## src/rtl/cordic_ci_ctrl.sv

```systemverilog
// cordic_ci_ctrl
//   Multi-cycle custom-instruction controller for an iterative CORDIC cosine
//   core. Latches the processor's angle, launches the core, waits for its
//   completion, converts the unsigned fixed-point cosine (0.5..1.0) to an
//   IEEE-754 single and returns it with a one-cycle done strobe. A hung core
//   is aborted after TIMEOUT wait cycles (quiet NaN). Results below 0.5 are
//   clamped to 0.5 and flagged.
// Ports
//   clk, reset_n   clock, asynchronous active-low reset
//   clk_en         clock enable; all state holds when low
//   start, dataa   request strobe and angle operand from the processor
//   done, result   completion strobe and float result to the processor
//   core_start     one-cycle launch pulse to the core
//   core_angle     registered angle to the core
//   core_done      core completion strobe
//   core_result    core unsigned fixed-point cosine, valid with core_done
//   busy           high from accepted start until the response
//   err_timeout    sticky: a request was aborted by timeout
//   err_range      sticky: a core result was below 0.5
module cordic_ci_ctrl #(
  parameter int unsigned FRACS   = 21,
  parameter int unsigned INTS    = 1,
  parameter int unsigned WIDTH   = INTS + FRACS,
  parameter int unsigned TIMEOUT = 64
) (
  input  logic             clk,
  input  logic             reset_n,
  input  logic             clk_en,
  input  logic             start,
  input  logic [31:0]      dataa,
  output logic             done,
  output logic [31:0]      result,
  output logic             core_start,
  output logic [31:0]      core_angle,
  input  logic             core_done,
  input  logic [WIDTH-1:0] core_result,
  output logic             busy,
  output logic             err_timeout,
  output logic             err_range
);

  localparam int unsigned FRAC_W = WIDTH - 2;
  localparam int unsigned MANT_W = 23;
  localparam int unsigned CNT_W  = $clog2(TIMEOUT);
  localparam int unsigned ALN_W  = FRAC_W + MANT_W;

  localparam logic [31:0] F_QNAN = 32'h7FC0_0000;
  localparam logic [31:0] F_ONE  = 32'h3F80_0000;
  localparam logic [31:0] F_HALF = 32'h3F00_0000;

  typedef enum logic [2:0] {
    S_IDLE    = 3'd0,
    S_LAUNCH  = 3'd1,
    S_WAIT    = 3'd2,
    S_CONVERT = 3'd3,
    S_RESP    = 3'd4
  } state_t;

  state_t             stateQ, stateNext;
  logic [CNT_W-1:0]   cnt, cntNext;
  logic [WIDTH-1:0]   capVal, capValNext;
  logic               timedOut, timedOutNext;
  logic               lastWait;

  logic               doneNext, coreStartNext, busyNext;
  logic               errTimeoutNext, errRangeNext;
  logic [31:0]        resultNext, coreAngleNext;

  // Fixed-point to float: values in [0.5,1) have exponent 2^-1 and the bits
  // below the 0.5 bit become the mantissa, left-aligned (padded or truncated).
  function automatic logic [31:0] toFloat(input logic isTimeout,
                                          input logic [WIDTH-1:0] fix);
    logic [ALN_W-1:0]  aligned;
    logic [MANT_W-1:0] mant;
    aligned = {fix[FRAC_W-1:0], {MANT_W{1'b0}}};
    mant    = MANT_W'(aligned >> FRAC_W);
    if (isTimeout)            toFloat = F_QNAN;
    else if (fix[WIDTH-1])    toFloat = F_ONE;
    else if (fix[WIDTH-2])    toFloat = {1'b0, 8'd126, mant};
    else                      toFloat = F_HALF;
  endfunction

  assign lastWait = (cnt == CNT_W'(TIMEOUT - 1));

  // State register
  always_ff @(posedge clk or negedge reset_n) begin
    if (!reset_n)    stateQ <= S_IDLE;
    else if (clk_en) stateQ <= stateNext;
  end

  // Next-state logic
  always_comb begin
    stateNext = stateQ;
    case (stateQ)
      S_IDLE:    if (start) stateNext = S_LAUNCH;
      S_LAUNCH:  stateNext = S_WAIT;
      S_WAIT:    if (core_done || lastWait) stateNext = S_CONVERT;
      S_CONVERT: stateNext = S_RESP;
      S_RESP:    stateNext = S_IDLE;
      default:   stateNext = S_IDLE;
    endcase
  end

  // Output / datapath next values; pulses default low, everything else holds
  always_comb begin
    doneNext       = 1'b0;
    coreStartNext  = 1'b0;
    busyNext       = busy;
    resultNext     = result;
    coreAngleNext  = core_angle;
    errTimeoutNext = err_timeout;
    errRangeNext   = err_range;
    cntNext        = cnt;
    capValNext     = capVal;
    timedOutNext   = timedOut;
    case (stateQ)
      S_IDLE: begin
        if (start) begin
          coreAngleNext = dataa;
          busyNext      = 1'b1;
          coreStartNext = 1'b1;
          timedOutNext  = 1'b0;
        end
      end
      S_LAUNCH: cntNext = '0;
      S_WAIT: begin
        // A completion on the last wait cycle wins over the timeout.
        if (core_done) begin
          capValNext = core_result;
        end else if (lastWait) begin
          timedOutNext   = 1'b1;
          errTimeoutNext = 1'b1;
        end else begin
          cntNext = cnt + CNT_W'(1);
        end
      end
      S_CONVERT: begin
        resultNext = toFloat(timedOut, capVal);
        if (!timedOut && (capVal[WIDTH-1 -: 2] == 2'b00)) errRangeNext = 1'b1;
        busyNext = 1'b0;
        doneNext = 1'b1;
      end
      default: ;
    endcase
  end

  // Registered outputs and datapath
  always_ff @(posedge clk or negedge reset_n) begin
    if (!reset_n) begin
      done        <= 1'b0;
      core_start  <= 1'b0;
      busy        <= 1'b0;
      result      <= '0;
      core_angle  <= '0;
      err_timeout <= 1'b0;
      err_range   <= 1'b0;
      cnt         <= '0;
      capVal      <= '0;
      timedOut    <= 1'b0;
    end else if (clk_en) begin
      done        <= doneNext;
      core_start  <= coreStartNext;
      busy        <= busyNext;
      result      <= resultNext;
      core_angle  <= coreAngleNext;
      err_timeout <= errTimeoutNext;
      err_range   <= errRangeNext;
      cnt         <= cntNext;
      capVal      <= capValNext;
      timedOut    <= timedOutNext;
    end
  end

endmodule
```

## config.mk

```make
export PLATFORM = ihp-sg13g2
export DESIGN_NAME = cordic_ci_ctrl
export DESIGN_NICKNAME = d
export VERILOG_FILES = /design/src/rtl/cordic_ci_ctrl.sv
export SDC_FILE = /design/constraint.sdc
export NUM_CORES = 1
export LEC_CHECK = 0
export BUFFER_PORTS_ARGS = -buffer_cell sg13g2_buf_2
export CORE_MARGIN = 20
export CORE_UTILIZATION = 26
export DETAILED_ROUTE_END_ITERATION = 10
export PLACE_DENSITY = 0.49
export SLEW_MARGIN = 40
export SYNTH_ARGS = -nofsm -noshare
export SYNTH_HDL_FRONTEND = slang
export SYNTH_SLANG_ARGS = --single-unit
```

## constraint.sdc

```tcl
create_clock -name clk -period 1.65 [get_ports clk]
set_input_delay 0.2475 -clock clk [delete_from_list [all_inputs] [get_ports clk]]
set_output_delay 0.2475 -clock clk [all_outputs]
set_load 0.03 [all_outputs]
```

## ihp-sg13g2_excerpts/config.mk

```make
# Some lines of ihp-sg13g2/config.mk
# The design's config.mk overrides what is set with ?=.
export DONT_USE_CELLS += \
sg13g2_lgcp_1 \
sg13g2_sighold \
sg13g2_slgcp_1 \
sg13g2_dfrbp_2
export IO_PLACER_V ?= Metal2
export IO_PLACER_H ?= Metal3
export CORE_MARGIN ?= 17.5
export PLACE_DENSITY ?= 0.65
export MIN_ROUTING_LAYER    ?= Metal2
export MAX_ROUTING_LAYER    ?= Metal5
```

## ihp-sg13g2_excerpts/tech.lef

```lef
# Some lines of ihp-sg13g2/lef/sg13g2_tech.lef
LAYER Metal2
  TYPE ROUTING ;
  DIRECTION VERTICAL ;
  PITCH 0.48 ;
  WIDTH 0.20 ;
END Metal2
LAYER Metal3
  TYPE ROUTING ;
  DIRECTION HORIZONTAL ;
  PITCH 0.42 ;
  WIDTH 0.20 ;
END Metal3
LAYER Metal4
  TYPE ROUTING ;
  DIRECTION VERTICAL ;
  PITCH 0.48 ;
  WIDTH 0.20 ;
END Metal4
LAYER Metal5
  TYPE ROUTING ;
  DIRECTION HORIZONTAL ;
  PITCH 0.42 ;
  WIDTH 0.20 ;
END Metal5
# Some lines of ihp-sg13g2/lef/sg13g2_stdcell.lef
SITE CoreSite
  CLASS CORE ;
  SIZE 0.48 BY 3.78 ;
END CoreSite
```

## ihp-sg13g2_excerpts/setRC.tcl

```tcl
# Some lines of ihp-sg13g2/setRC.tcl
# kohm/um and pF/um, for estimates until the routed wires are extracted.
set_layer_rc -layer Metal2 -resistance 2.53519E-03 -capacitance 1.69121E-04
set_layer_rc -layer Metal3 -resistance 1.54329E-03 -capacitance 1.82832E-04
set_layer_rc -layer Metal4 -resistance 6.31424E-04 -capacitance 1.66454E-04
set_layer_rc -layer Metal5 -resistance 6.84051E-04 -capacitance 8.57431E-05
set_wire_rc -signal -resistance 2.07259E-03 -capacitance 1.73072E-04
set_wire_rc -clock -resistance 2.48603E-03 -capacitance 1.44812E-04
```

## ihp-sg13g2_excerpts/cells.lib

```liberty
/* An excerpt, not the whole library; the values are those that the flow read. It holds, for a
   selection of cell families, the type with the most total area after synthesis (run 1). It also
   covers part of the worst setup path after synthesis (run 1). Some of that path's arcs have their
   delay table, with only the index points near the path's slews and loads. Of an arc's conditions,
   only those that set its delay on the path are kept. Other cells, attributes and tables are
   omitted. */
/* ihp-sg13g2/lib/sg13g2_stdcell_typ_1p20V_25C.lib */
library (sg13g2_stdcell_typ_1p20V_25C) {
  delay_model : table_lookup;
  capacitive_load_unit (1,pf);
  leakage_power_unit : "1pW";
  time_unit : "1ns";
  voltage_unit : "1V";
  nom_temperature : 25;
  nom_voltage : 1.2;
  operating_conditions (sg13g2_stdcell_typ_1p20V_25C) {
    process : 1;
    temperature : 25;
    voltage : 1.2;
  }
  lu_table_template (TIMING_DELAY_7x7ds1) {
    variable_1 : input_net_transition;
    variable_2 : total_output_net_capacitance;
  }
  cell (sg13g2_a21o_1) {
    area : 12.7008;
    cell_leakage_power : 158.296;
    pin (X) {
      direction : "output";
      function : "((A1*A2)+B1)";
      timing () {
        related_pin : "A2";
        timing_sense : positive_unate;
        timing_type : combinational;
        when : "!B1";
        cell_rise (TIMING_DELAY_7x7ds1) {
          index_1 ("0.0186, 0.0966");
          index_2 ("0.001, 0.0234");
          values ( \
            "0.0846909, 0.155278", \
            "0.117911, 0.188922" \
          );
        }
      }
    }
    pin (A1) {
      direction : "input";
      capacitance : 0.00271758;
    }
    pin (A2) {
      direction : "input";
      capacitance : 0.00280734;
    }
    pin (B1) {
      direction : "input";
      capacitance : 0.00263163;
    }
  }
  cell (sg13g2_and2_1) {
    area : 9.072;
    cell_leakage_power : 137.61;
    pin (X) {
      direction : "output";
      function : "(A*B)";
    }
    pin (A) {
      direction : "input";
      capacitance : 0.00254256;
    }
    pin (B) {
      direction : "input";
      capacitance : 0.00253612;
    }
  }
  cell (sg13g2_and3_1) {
    area : 12.7008;
    pin (X) {
      direction : "output";
      function : "(A*B*C)";
      timing () {
        related_pin : "B";
        timing_sense : positive_unate;
        timing_type : combinational;
        cell_rise (TIMING_DELAY_7x7ds1) {
          index_1 ("0.0186, 0.0966");
          index_2 ("0.001, 0.0234");
          values ( \
            "0.0991048, 0.174572", \
            "0.129781, 0.205969" \
          );
        }
      }
    }
    pin (A) {
      direction : "input";
      capacitance : 0.00253572;
    }
    pin (B) {
      direction : "input";
      capacitance : 0.00251441;
    }
    pin (C) {
      direction : "input";
      capacitance : 0.00252248;
    }
  }
  cell (sg13g2_buf_8) {
    area : 23.5872;
    pin (X) {
      direction : "output";
      function : "A";
      timing () {
        related_pin : "A";
        timing_sense : positive_unate;
        timing_type : combinational;
        cell_rise (TIMING_DELAY_7x7ds1) {
          index_1 ("0.0186, 0.0966, 0.174");
          index_2 ("0.001, 0.1872, 0.312");
          values ( \
            "0.0558704, 0.128711, 0.172578", \
            "0.0936785, 0.167695, 0.211413", \
            "0.118276, 0.194256, 0.23788" \
          );
        }
      }
    }
    pin (A) {
      direction : "input";
      capacitance : 0.00856578;
    }
  }
  cell (sg13g2_dfrbpq_1) {
    area : 48.9888;
    cell_leakage_power : 510.516;
    pin (Q) {
      direction : "output";
      function : "IQ";
    }
    pin (CLK) {
      direction : "input";
      capacitance : 0.00276968;
    }
    pin (D) {
      direction : "input";
      capacitance : 0.00141962;
    }
    pin (RESET_B) {
      direction : "input";
      capacitance : 0.00508666;
    }
    ff (IQ,IQN) {
      clear : "RESET_B'";
      clocked_on : "CLK";
      next_state : "D";
    }
  }
  cell (sg13g2_mux2_1) {
    area : 18.144;
    cell_leakage_power : 246.339;
    pin (X) {
      direction : "output";
      function : "(!S*A0)+(S*A1)";
    }
    pin (A0) {
      direction : "input";
      capacitance : 0.00278055;
    }
    pin (A1) {
      direction : "input";
      capacitance : 0.00288461;
    }
    pin (S) {
      direction : "input";
      capacitance : 0.00505031;
    }
  }
  cell (sg13g2_nor2b_2) {
    area : 12.7008;
    pin (Y) {
      direction : "output";
      function : "!(A+!B_N)";
      timing () {
        related_pin : "B_N";
        timing_sense : positive_unate;
        timing_type : combinational;
        cell_rise (TIMING_DELAY_7x7ds1) {
          index_1 ("0.0186, 0.0966");
          index_2 ("0.001, 0.0468");
          values ( \
            "0.0785573, 0.213982", \
            "0.116584, 0.252127" \
          );
        }
      }
    }
    pin (A) {
      direction : "input";
      capacitance : 0.00567165;
    }
    pin (B_N) {
      direction : "input";
      capacitance : 0.00268047;
    }
  }
}
```

# Cells and area after synthesis (run 1), for the excerpt's cell types
[synth_cell_usage]
columns = ["cell", "n", "total_area_um2"]
rows = [
  ["dfrbpq_1", 92, 4507.0],
  ["mux2_1", 55, 997.9],
  ["a21o_1", 24, 304.8],
  ["and2_1", 20, 181.4],
  ["buf_8", 4, 94.3],
  ["and3_1", 2, 25.4],
  ["nor2b_2", 1, 12.7],
  ["types not in the excerpt (23)", 84, 800.0],
  ["total", 282, 6923.6],
]

# Worst setup path after synthesis (run 1), arc by arc
# No wires, ideal clock.
[synth_launch]
kind = "input to register"
port_arrival_ns = 0.2475
[synth_arcs]
columns = ["cell", "pins", "edges", "in_slew_ns", "load_cap_pF", "cell_delay_ns", "out_arrival_ns"]
rows = [
  ["nor2b_2", "B_N to Y", "rise to rise", 0.0000, 0.0057, 0.0833, 0.3308],
  ["and3_2", "C to X", "rise to rise", 0.0502, 0.0169, 0.1682, 0.4990],
  ["and3_1", "B to X", "rise to rise", 0.0614, 0.0087, 0.1421, 0.6411],
  ["buf_8", "A to X", "rise to rise", 0.0543, 0.0430, 0.0897, 0.7308],
  ["buf_16", "A to X", "rise to rise", 0.0361, 0.0285, 0.0699, 0.8007],
  ["a21o_1", "A2 to X", "rise to rise", 0.0219, 0.0014, 0.0874, 0.8881],
]
[synth_capture]
arrival_ns = 0.8881
required_ns = 1.5335
path_slack_ns = 0.6454

==> results of run 1 <==
-- power groups by stage --
stage          logic [mW]  clock network [mW]  registers, mW
4_1_cts              2.16                2.18           4.66
3_5_place_dp         2.15                   0           4.68
3_3_place_gp         2.14                   0           4.69
6_report             2.12                2.13           4.64
5_1_grt              2.29                2.27           4.73
2_1_floorplan       0.915                   0           5.14
-- worst max-delay path: stages (launching register included) --
cell	delay, ns
sg13g2_dfrbpq_1	0.22
sg13g2_nand2b_2	0.19
sg13g2_nor4_2	0.17
sg13g2_buf_8	0.14
sg13g2_buf_1	0.21
sg13g2_mux2_1	0.22
-- Yosys cell counts (all sizes together), types with 4 or more instances --
| cell | n | share of area |
|---|---|---|
| nand2b | 5 | 0.0081 |
| dfrbpq | 92 | 0.65 |
| a21o | 24 | 0.044 |
| inv | 8 | 0.0063 |
| nor2 | 10 | 0.011 |
| nor4 | 4 | 0.0079 |
| mux2 | 55 | 0.14 |
| o21ai | 8 | 0.010 |
| nand2 | 7 | 0.0079 |
| a21oi | 9 | 0.012 |
| buf | 20 | 0.041 |
| and2 | 20 | 0.026 |
-- registers in the layout, indices dropped and copies added (netlist names), 3 cells and up --
| register | count |
|---|---|
| core_angle | 32 |
| result | 23 |
| capVal | 22 |
| cnt | 6 |
| stateQ | 3 |
-- logic make-up after synthesis --
| kind of cell | Yosys count | share of synthesized area |
|---|---|---|
| muxes | 55 | 0.144 |
| buffers and inverters | 28 | 0.0474 |
| other | 1 | 0.00105 |
| DFF | 92 | 0.651 |
| and+or+nand+nor | 62 | 0.0854 |
| AOI/OAI and AO/OA | 44 | 0.0710 |
-- per-layer routing --
metal | up-vias | track usage
Metal5 | - | 0
Metal4 | 0 | 0
Metal3 | 2 | 0.0855
Metal2 | 1169 | 0.0981
Metal1 | 1355 | -
-- through the flow --
| stage | hold WS, ns | setup slack [ns] |
|---|---|---|
| after floorplan | 0.289 | 0.645 |
| after global placement | 0.278 | 0.336 |
| after detailed placement | 0.280 | 0.300 |
| after CTS | 0.110 | 0.381 |
| after global routing | 0.106 | 0.291 |
| final | 0.136 | 0.385 |
-- worst max path at each step --
stage	from	to	slack (ns)
after floorplan	clk_en	result[12]	0.65
after global placement	clk_en	result[18]	0.34
after detailed placement	clk_en	result[9]	0.30
after CTS	stateQ[0]	capVal[6]	0.38
after global routing	stateQ[2]	core_angle[8]	0.29
final	stateQ[2]	core_angle[8]	0.38
-- cell type report --
| type | count | area [um2] | share of cell area |
|---|---|---|---|
| flip-flops and latches | 92 | 4510 | 0.512 |
| multi-input cells | 161 | 2080 | 0.236 |
| repair buffers | 154 | 1380 | 0.156 |
| clock buffers | 17 | 749 | 0.0851 |
| inverters | 8 | 43.5 | 0.00494 |
| tie cells | 4 | 29.0 | 0.00330 |
| clock inverters | 4 | 21.8 | 0.00247 |
==> impl_metrics.ini, run 1 <==
[global_routing]
grt_pass1_wl_um = 20700
grt_remaining_overflow = 0
largest_net_degree_at_the_start_of_global_routing = 17
antenna_violations_before_repair = 0
track_usage = 0.0457
first_global_vias = 2887

[place]
place.port_buffers = 123
gpl.final_weighted_congestion = 0.554
dpl_cells = 419
dp_hpwl_um = 11000
placement.cell_area_um2 = 8040

[clocking]
cts_hold_buf = 0
tritoncts = done
worst_setup_hold_path_clk_slew_ns = 0.03
cts-root-buf = sg13g2_buf_8
ctsResizeCount = 0
cts_setup_buffers = 0
clkSinkCount = 92
cts-buffers-inserted = 17
clock_latency_ns = 0.30
h-tree-depth = 4
max-clock-path-buffers = 2

[critical_path]
critPathMaxFanout = 8
start_kind = flop
end_kind = flop
worst-r2r-cell-count = 5
rr_startpoint = stateQ[2]
worst-r2r-setup-slack_ns = 0.38
worst_ep_arrival_time_ns = 1.44
r2r_end = core_angle[8]
crit_required_ns = 1.83
path_class = flop to flop

[route]
top_signal_layer_used = Metal4
drt-total-wl_um = 13700
num_vias = 2526
detail_route.wirelength.metal2_um = 6410
routed_wire_length_per_instance_um = 31.2
drtIter0Drc = 64
detail_route.first_pass.iterations = 4
metal3_length_um = 7300
metal4WireLength_um = 10
vias_per_cell = 5.74
final_antenna_net_count = 0
drc = 0

[cells_and_area]
flow.area_growth_from_synthesis_pct = 27.2
layout.cells.most_common = sg13g2_buf_2
final_core_util = 0.341
fin_area_um2 = 8810
nFillCells = 1648
final_cell_count_no_fill = 440
final_nets = 497
diodes = 0
post_route_cells_drive_above_1_share = 0.348
most-common-layout-cells = sg13g2_buf_2 (126), sg13g2_dfrbpq_1 (92), sg13g2_mux2_1 (55)

[logic_synthesis]
ys_types = 30
synth_cells = 282
yosys_warnings = 1
synth.yosys.seq_area_share = 0.651
post_synth_instance_area_um2 = 6920
ys.flop_type = sg13g2_dfrbpq_1
postSynthAreaPerCell_um2 = 24.6
ys_seq_elements = 92

[pwr]
pwr-share-comb = 0.238
worst_ir_drop_vdd_v = 0.00735
power.leakage_nw = 1120
power_switching_mw = 2.17
power_frac_clock = 0.240
finalPower_mw = 8.90
internal-power_mw = 6.73
share_seq_of_total_power = 0.522
switching_share = 0.243
power_density_nw_per_um2 = 1010

[timing]
max-slew-margin-rel = 0.876
post-route-min-period_ns = 1.27
setup_tns_ns = 0
finalClockSkew_ns = 0.00666
least_margin_pin_slew_ns = 0.311
drv_slew = 0
post-route-period-util = 0.767
grt_setup_unrepaired = false
hold_viol_final = 0
final-setup-viol-count = 0
drv_fanout = 1
fmaxAchievable_ghz = 0.790

[floorplanning]
die_y_um = 203
design.core.area_um2 = 25800
die_w_um = 203
row_count = 42
i_o_pins = 128
well_tap_count = 0
die-area_um2 = 41300
floorplan.initialDensity = 0.268

[status]
status = complete, but fails checks
violations = fanout limit

[hold_path]
hp-start = dataa[0]
timing.hold.worst_endpoint = core_angle[0]
whs_path_depth = 2
class_of_the_tightest_hold_or_removal_check = input pin to flop

[flow_run]
maxCapViolations = 0
No activity file was read; power rests on OpenSTA's default activity.
==> run 2: changes to the inputs <==
==> constraint.sdc (replaced) <==
create_clock -name clk -period 1.25 [get_ports clk]
set_input_delay 0.1875 -clock clk [delete_from_list [all_inputs] [get_ports clk]]
set_output_delay 0.1875 -clock clk [all_outputs]
set_load 0.03 [all_outputs]
==> impl_metrics.ini, run 2 (synthesized netlist as in run 1, its figures left out) <==
[status]
status = complete, but fails checks
violations = fanout limit

[critical_path]
worst-r2r-cell-count = 5
slowest_stage = sg13g2_dfrbpq_1
worst_ep_arrival_time_ns = 1.34
path_class = flop to flop
crit_required_ns = 1.43
critical_path.max_stage_delay_ns = 0.22
critPathLaunch = stateQ[2]
r2r_end = core_angle[29]
end_kind = flop
critPathTopFamily = simple AND/OR/NAND/NOR gates
crit_chain = nand2b_2 -> nor4_2 -> buf_8 -> buf_2 -> mux2_1
worst-r2r-setup-slack_ns = 0.09
rr_startpoint = stateQ[2]
start_kind = flop
critPathMaxFanout = 8
cp.buffers_inverters = 2

[clocking]
ctsResizeCount = 0
cts-buffers-inserted = 17
max-clock-path-buffers = 2
cts-root-buf = sg13g2_buf_8
clock_latency_ns = 0.30
tritoncts = done
cts_setup_buffers = 0
worst_setup_hold_path_clk_slew_ns = 0.03
h-tree-depth = 4
cts_hold_buf = 0
clkSinkCount = 92

[timing]
finalClockSkew_ns = 0.0134
final-setup-viol-count = 0
drv_slew = 0
hold_viol_final = 0
least_margin_pin_slew_ns = 0.221
hold_slack_ns = 0.0747
max-slew-margin-rel = 0.912
fmaxAchievable_ghz = 0.865
grt_setup_unrepaired = false
post-route-min-period_ns = 1.16
post-route-period-util = 0.924
drv_fanout = 1
setup_ws_ns = 0.0945

[pwr]
worst_ir_drop_vdd_v = 0.00781
power.leakage_nw = 1120
power_density_nw_per_um2 = 1330

[cells_and_area]
final_nets = 501
flow.area_growth_from_synthesis_pct = 28.6
layout.cells.most_common = sg13g2_buf_2
most-common-layout-cells = sg13g2_buf_2 (131), sg13g2_dfrbpq_1 (92), sg13g2_mux2_1 (55)
reg_top3 = core_angle (32), result (23), capVal (22)
diodes = 0
post_route_cells_drive_above_1_share = 0.367
top_register = core_angle
final_cell_count_no_fill = 444
largest_register_ff_count = 32

[hold_path]
hp-start = dataa[2]
class_of_the_tightest_hold_or_removal_check = input pin to flop
whs_path_depth = 2
timing.hold.worst_endpoint = core_angle[2]

[route]
vias_per_cell = 5.68
detail_route.wirelength.metal2_um = 6550
routed_wire_length_per_instance_um = 31.6
metal4WireLength_um = 23
num_vias = 2524
drt-total-wl_um = 14000
metal3_length_um = 7450
detail_route.first_pass.iterations = 4
drtIter0Drc = 72
final_antenna_net_count = 0
top_signal_layer_used = Metal4
drc = 0

[global_routing]
track_usage = 0.0460
first_global_vias = 2941
grt_remaining_overflow = 0
antenna_violations_before_repair = 0
largest_net_degree_at_the_start_of_global_routing = 17
grt_pass1_wl_um = 20800

[flow_run]
maxCapViolations = 0

[floorplanning]
die_w_um = 203
die_y_um = 203
well_tap_count = 0
row_count = 42
design.core.area_um2 = 25800
floorplan.initialDensity = 0.268
die-area_um2 = 41300
i_o_pins = 128

[place]
place.port_buffers = 123
gpl.final_weighted_congestion = 0.562
worst_case_setup_slack_after_placement_ns = -0.00698
dpl_cells = 423
dp_hpwl_um = 10900
[run 2: cell types whose count changed in the layout (fill, tap and decap cells not counted), sizes merged]
cell and delta:
buf +4
[run 2: worst register-to-register path: cells and delay by family, from the launching register on]
kind          cells  stage delay (ns)
flops             1             0.22
buf+inv           2             0.28
mux               1             0.19
simple gates      2             0.35
[run 2: per-layer routing]
layer | GRT usage | vias up
Metal1 | - | 1367
Metal2 | 0.0973 | 1149
Metal3 | 0.0874 | 8
Metal4 | 0 | 0
Metal5 | 0 | -
[run 2: area by class of cell]
cell class	instances	area, um2
Fill cell	1647	16900
Inverter	8	43.5
Clock buffer	17	749
Multi-Input combinational cell	161	2080
Tie cell	4	29.0
Clock inverter	4	21.8
Timing Repair Buffer	158	1470
Sequential cell	92	4510
[run 2: worst max-delay path by stage]
stage                          end  slack, ns  depth (start not counted)
floorplan            core_angle[0]       0.27                          5
CTS                  core_angle[3]       0.07                          5
finish              core_angle[29]       0.09                          5
global placement        result[15]       0.01                          6
detailed placement      result[17]     -0.007                          6
global route            capVal[12]      0.005                          5
[run 2: where the power goes]
part | internal [mW] | switching [mW]
combinational | 1.31 | 1.53
sequential | 5.68 | 0.448
clock | 1.92 | 0.904
[run 2: stage by stage]
stage	cell area, um2	setup TNS, ns	power, mW	util
after global placement	8130	0	9.04	0.315
final	8900	0	11.8	0.345
after floorplan	6950	0	7.99	-
after detailed placement	8130	-0.0202	9.07	0.315
after CTS	8900	0	12.0	0.345
after global routing	8900	0	12.3	0.345
==> run 3: changes to the inputs <==
--- a/config.mk
+++ b/config.mk
@@ -7,9 +7,9 @@
 export LEC_CHECK = 0
 export BUFFER_PORTS_ARGS = -buffer_cell sg13g2_buf_2
 export CORE_MARGIN = 20
-export CORE_UTILIZATION = 26
+export CORE_UTILIZATION = 51
 export DETAILED_ROUTE_END_ITERATION = 10
-export PLACE_DENSITY = 0.49
+export PLACE_DENSITY = 0.84
 export SLEW_MARGIN = 40
 export SYNTH_ARGS = -nofsm -noshare
 export SYNTH_HDL_FRONTEND = slang
==> impl_metrics.ini, run 3 (synthesized netlist as in run 1, its figures left out) <==
[place]
dpl_cells = 420
dp_hpwl_um = 10600
gpl.final_weighted_congestion = 0.527
place.port_buffers = 123

[cells_and_area]
final_cell_count_no_fill = 441
nFillCells = 615
post_route_cells_drive_above_1_share = 0.361
reg_top3 = core_angle (32), result (23), capVal (22)
diodes = 0
top_register = core_angle
final_nets = 498
layout.cells.most_common = sg13g2_buf_2
flow.area_growth_from_synthesis_pct = 22.6
most-common-layout-cells = sg13g2_buf_2 (130), sg13g2_dfrbpq_1 (92), sg13g2_mux2_1 (55)
largest_register_ff_count = 32

[critical_path]
path_class = flop to flop
end_kind = flop
critical_path.max_stage_delay_ns = 0.19
crit_required_ns = 1.47
worst_ep_arrival_time_ns = 1.35
start_kind = flop
worst-r2r-cell-count = 5
slowest_stage = sg13g2_dfrbpq_1
crit_chain = nand2b_2 -> nor4_2 -> buf_8 -> buf_1 -> mux2_1
critPathMaxFanout = 6

[route]
drc = 0
drt-total-wl_um = 13000
drtIter0Drc = 93
final_antenna_net_count = 0
detail_route.first_pass.iterations = 4
num_vias = 2541
vias_per_cell = 5.76
routed_wire_length_per_instance_um = 29.4

[status]
violations = fanout limit
status = complete, but fails checks

[pwr]
worst_ir_drop_vdd_v = 0.0126
power.leakage_nw = 356
power_density_nw_per_um2 = 1250

[timing]
post-route-period-util = 0.910
fmaxAchievable_ghz = 0.880
finalClockSkew_ns = 0.00510
least_margin_pin_slew_ns = 0.253
drv_fanout = 1
drv_slew = 0
hold_viol_final = 0
setup_tns_ns = 0
max-slew-margin-rel = 0.899
grt_setup_unrepaired = false
final-setup-viol-count = 0
post-route-min-period_ns = 1.14

[clocking]
worst_setup_hold_path_clk_slew_ns = 0.03
clock_latency_ns = 0.33
cts_hold_buf = 0
max-clock-path-buffers = 2
tritoncts = done
cts-root-buf = sg13g2_buf_4
h-tree-depth = 4
clkSinkCount = 92
ctsResizeCount = 0
cts_setup_buffers = 0
cts-buffers-inserted = 17

[floorplanning]
well_tap_count = 0
die_y_um = 157
die_w_um = 157
i_o_pins = 128
floorplan.initialDensity = 0.526
die-area_um2 = 24500
design.core.area_um2 = 13200
row_count = 30

[global_routing]
antenna_violations_before_repair = 0
grt_remaining_overflow = 0
track_usage = 0.0718
first_global_vias = 2828
grt_pass1_wl_um = 19200
largest_net_degree_at_the_start_of_global_routing = 17

[flow_run]
maxCapViolations = 0

[hold_path]
class_of_the_tightest_hold_or_removal_check = input pin to flop
whs_path_depth = 2
run 3: power breakdown:
group          switching, mW  internal, mW  total [mW]
Combinational           1.56          1.30        2.86
Sequential             0.453          5.67        6.13
Clock                  0.688         0.973        1.66
Total                   2.70          7.94        10.6
run 3: worst max-delay path: cells and delay by family (launching register included):
family / cells / cell delay (ns)
buffers and inverters: 2 / 0.30
DFF: 1 / 0.19
muxes: 1 / 0.19
and+or+nand+nor: 2 / 0.34
run 3: worst paths after layout:
path / start / end / slack (ns)
worst max-delay path: stateQ[2] / core_angle[16] / 0.11
worst min-delay path: dataa[5] / core_angle[5] / 0.04
worst max register to register: stateQ[2] / core_angle[16] / 0.11
worst min register to register: result[30] / result[30] / 0.29
max in group asynchronous: reset_n / capVal[13] / 0.74
min in group asynchronous: reset_n / capVal[2] / 0.09
run 3: per-layer routing:
layer / GRT usage / part of all wire / wire [um] / vias to the layer above
Metal4: 0 / 0.0088 / 114 / 0
Metal3: 0.117 / 0.45 / 5900 / 31
Metal5: 0 / 0 / 0 / -
Metal2: 0.177 / 0.54 / 6970 / 1150
Metal1: - / - / - / 1360
run 3: area by class of cell:
| type | count | area, um2 | share of cell area |
|---|---|---|---|
| tie cells | 4 | 29.0 | 0.00342 |
| repair buffers | 155 | 1420 | 0.167 |
| flip-flops and latches | 92 | 4510 | 0.531 |
| clock inverters | 4 | 21.8 | 0.00256 |
| inverters | 8 | 43.5 | 0.00513 |
| multi-input cells | 161 | 2080 | 0.245 |
| clock buffers | 17 | 392 | 0.0462 |
run 3: through the flow:
stage	hold slack [ns]	total power, mW	instance area (um2)	util	setup slack, ns
2_1_floorplan	0.285	7.99	6950	-	0.272
3_3_place_gp	0.272	8.97	8080	0.613	0.120
3_5_place_dp	0.276	9.05	8080	0.613	0.0776
4_1_cts	0.0338	10.7	8490	0.644	0.0962
5_1_grt	0.0112	11.1	8490	0.644	0.0190
6_report	0.0441	10.6	8490	0.644	0.113
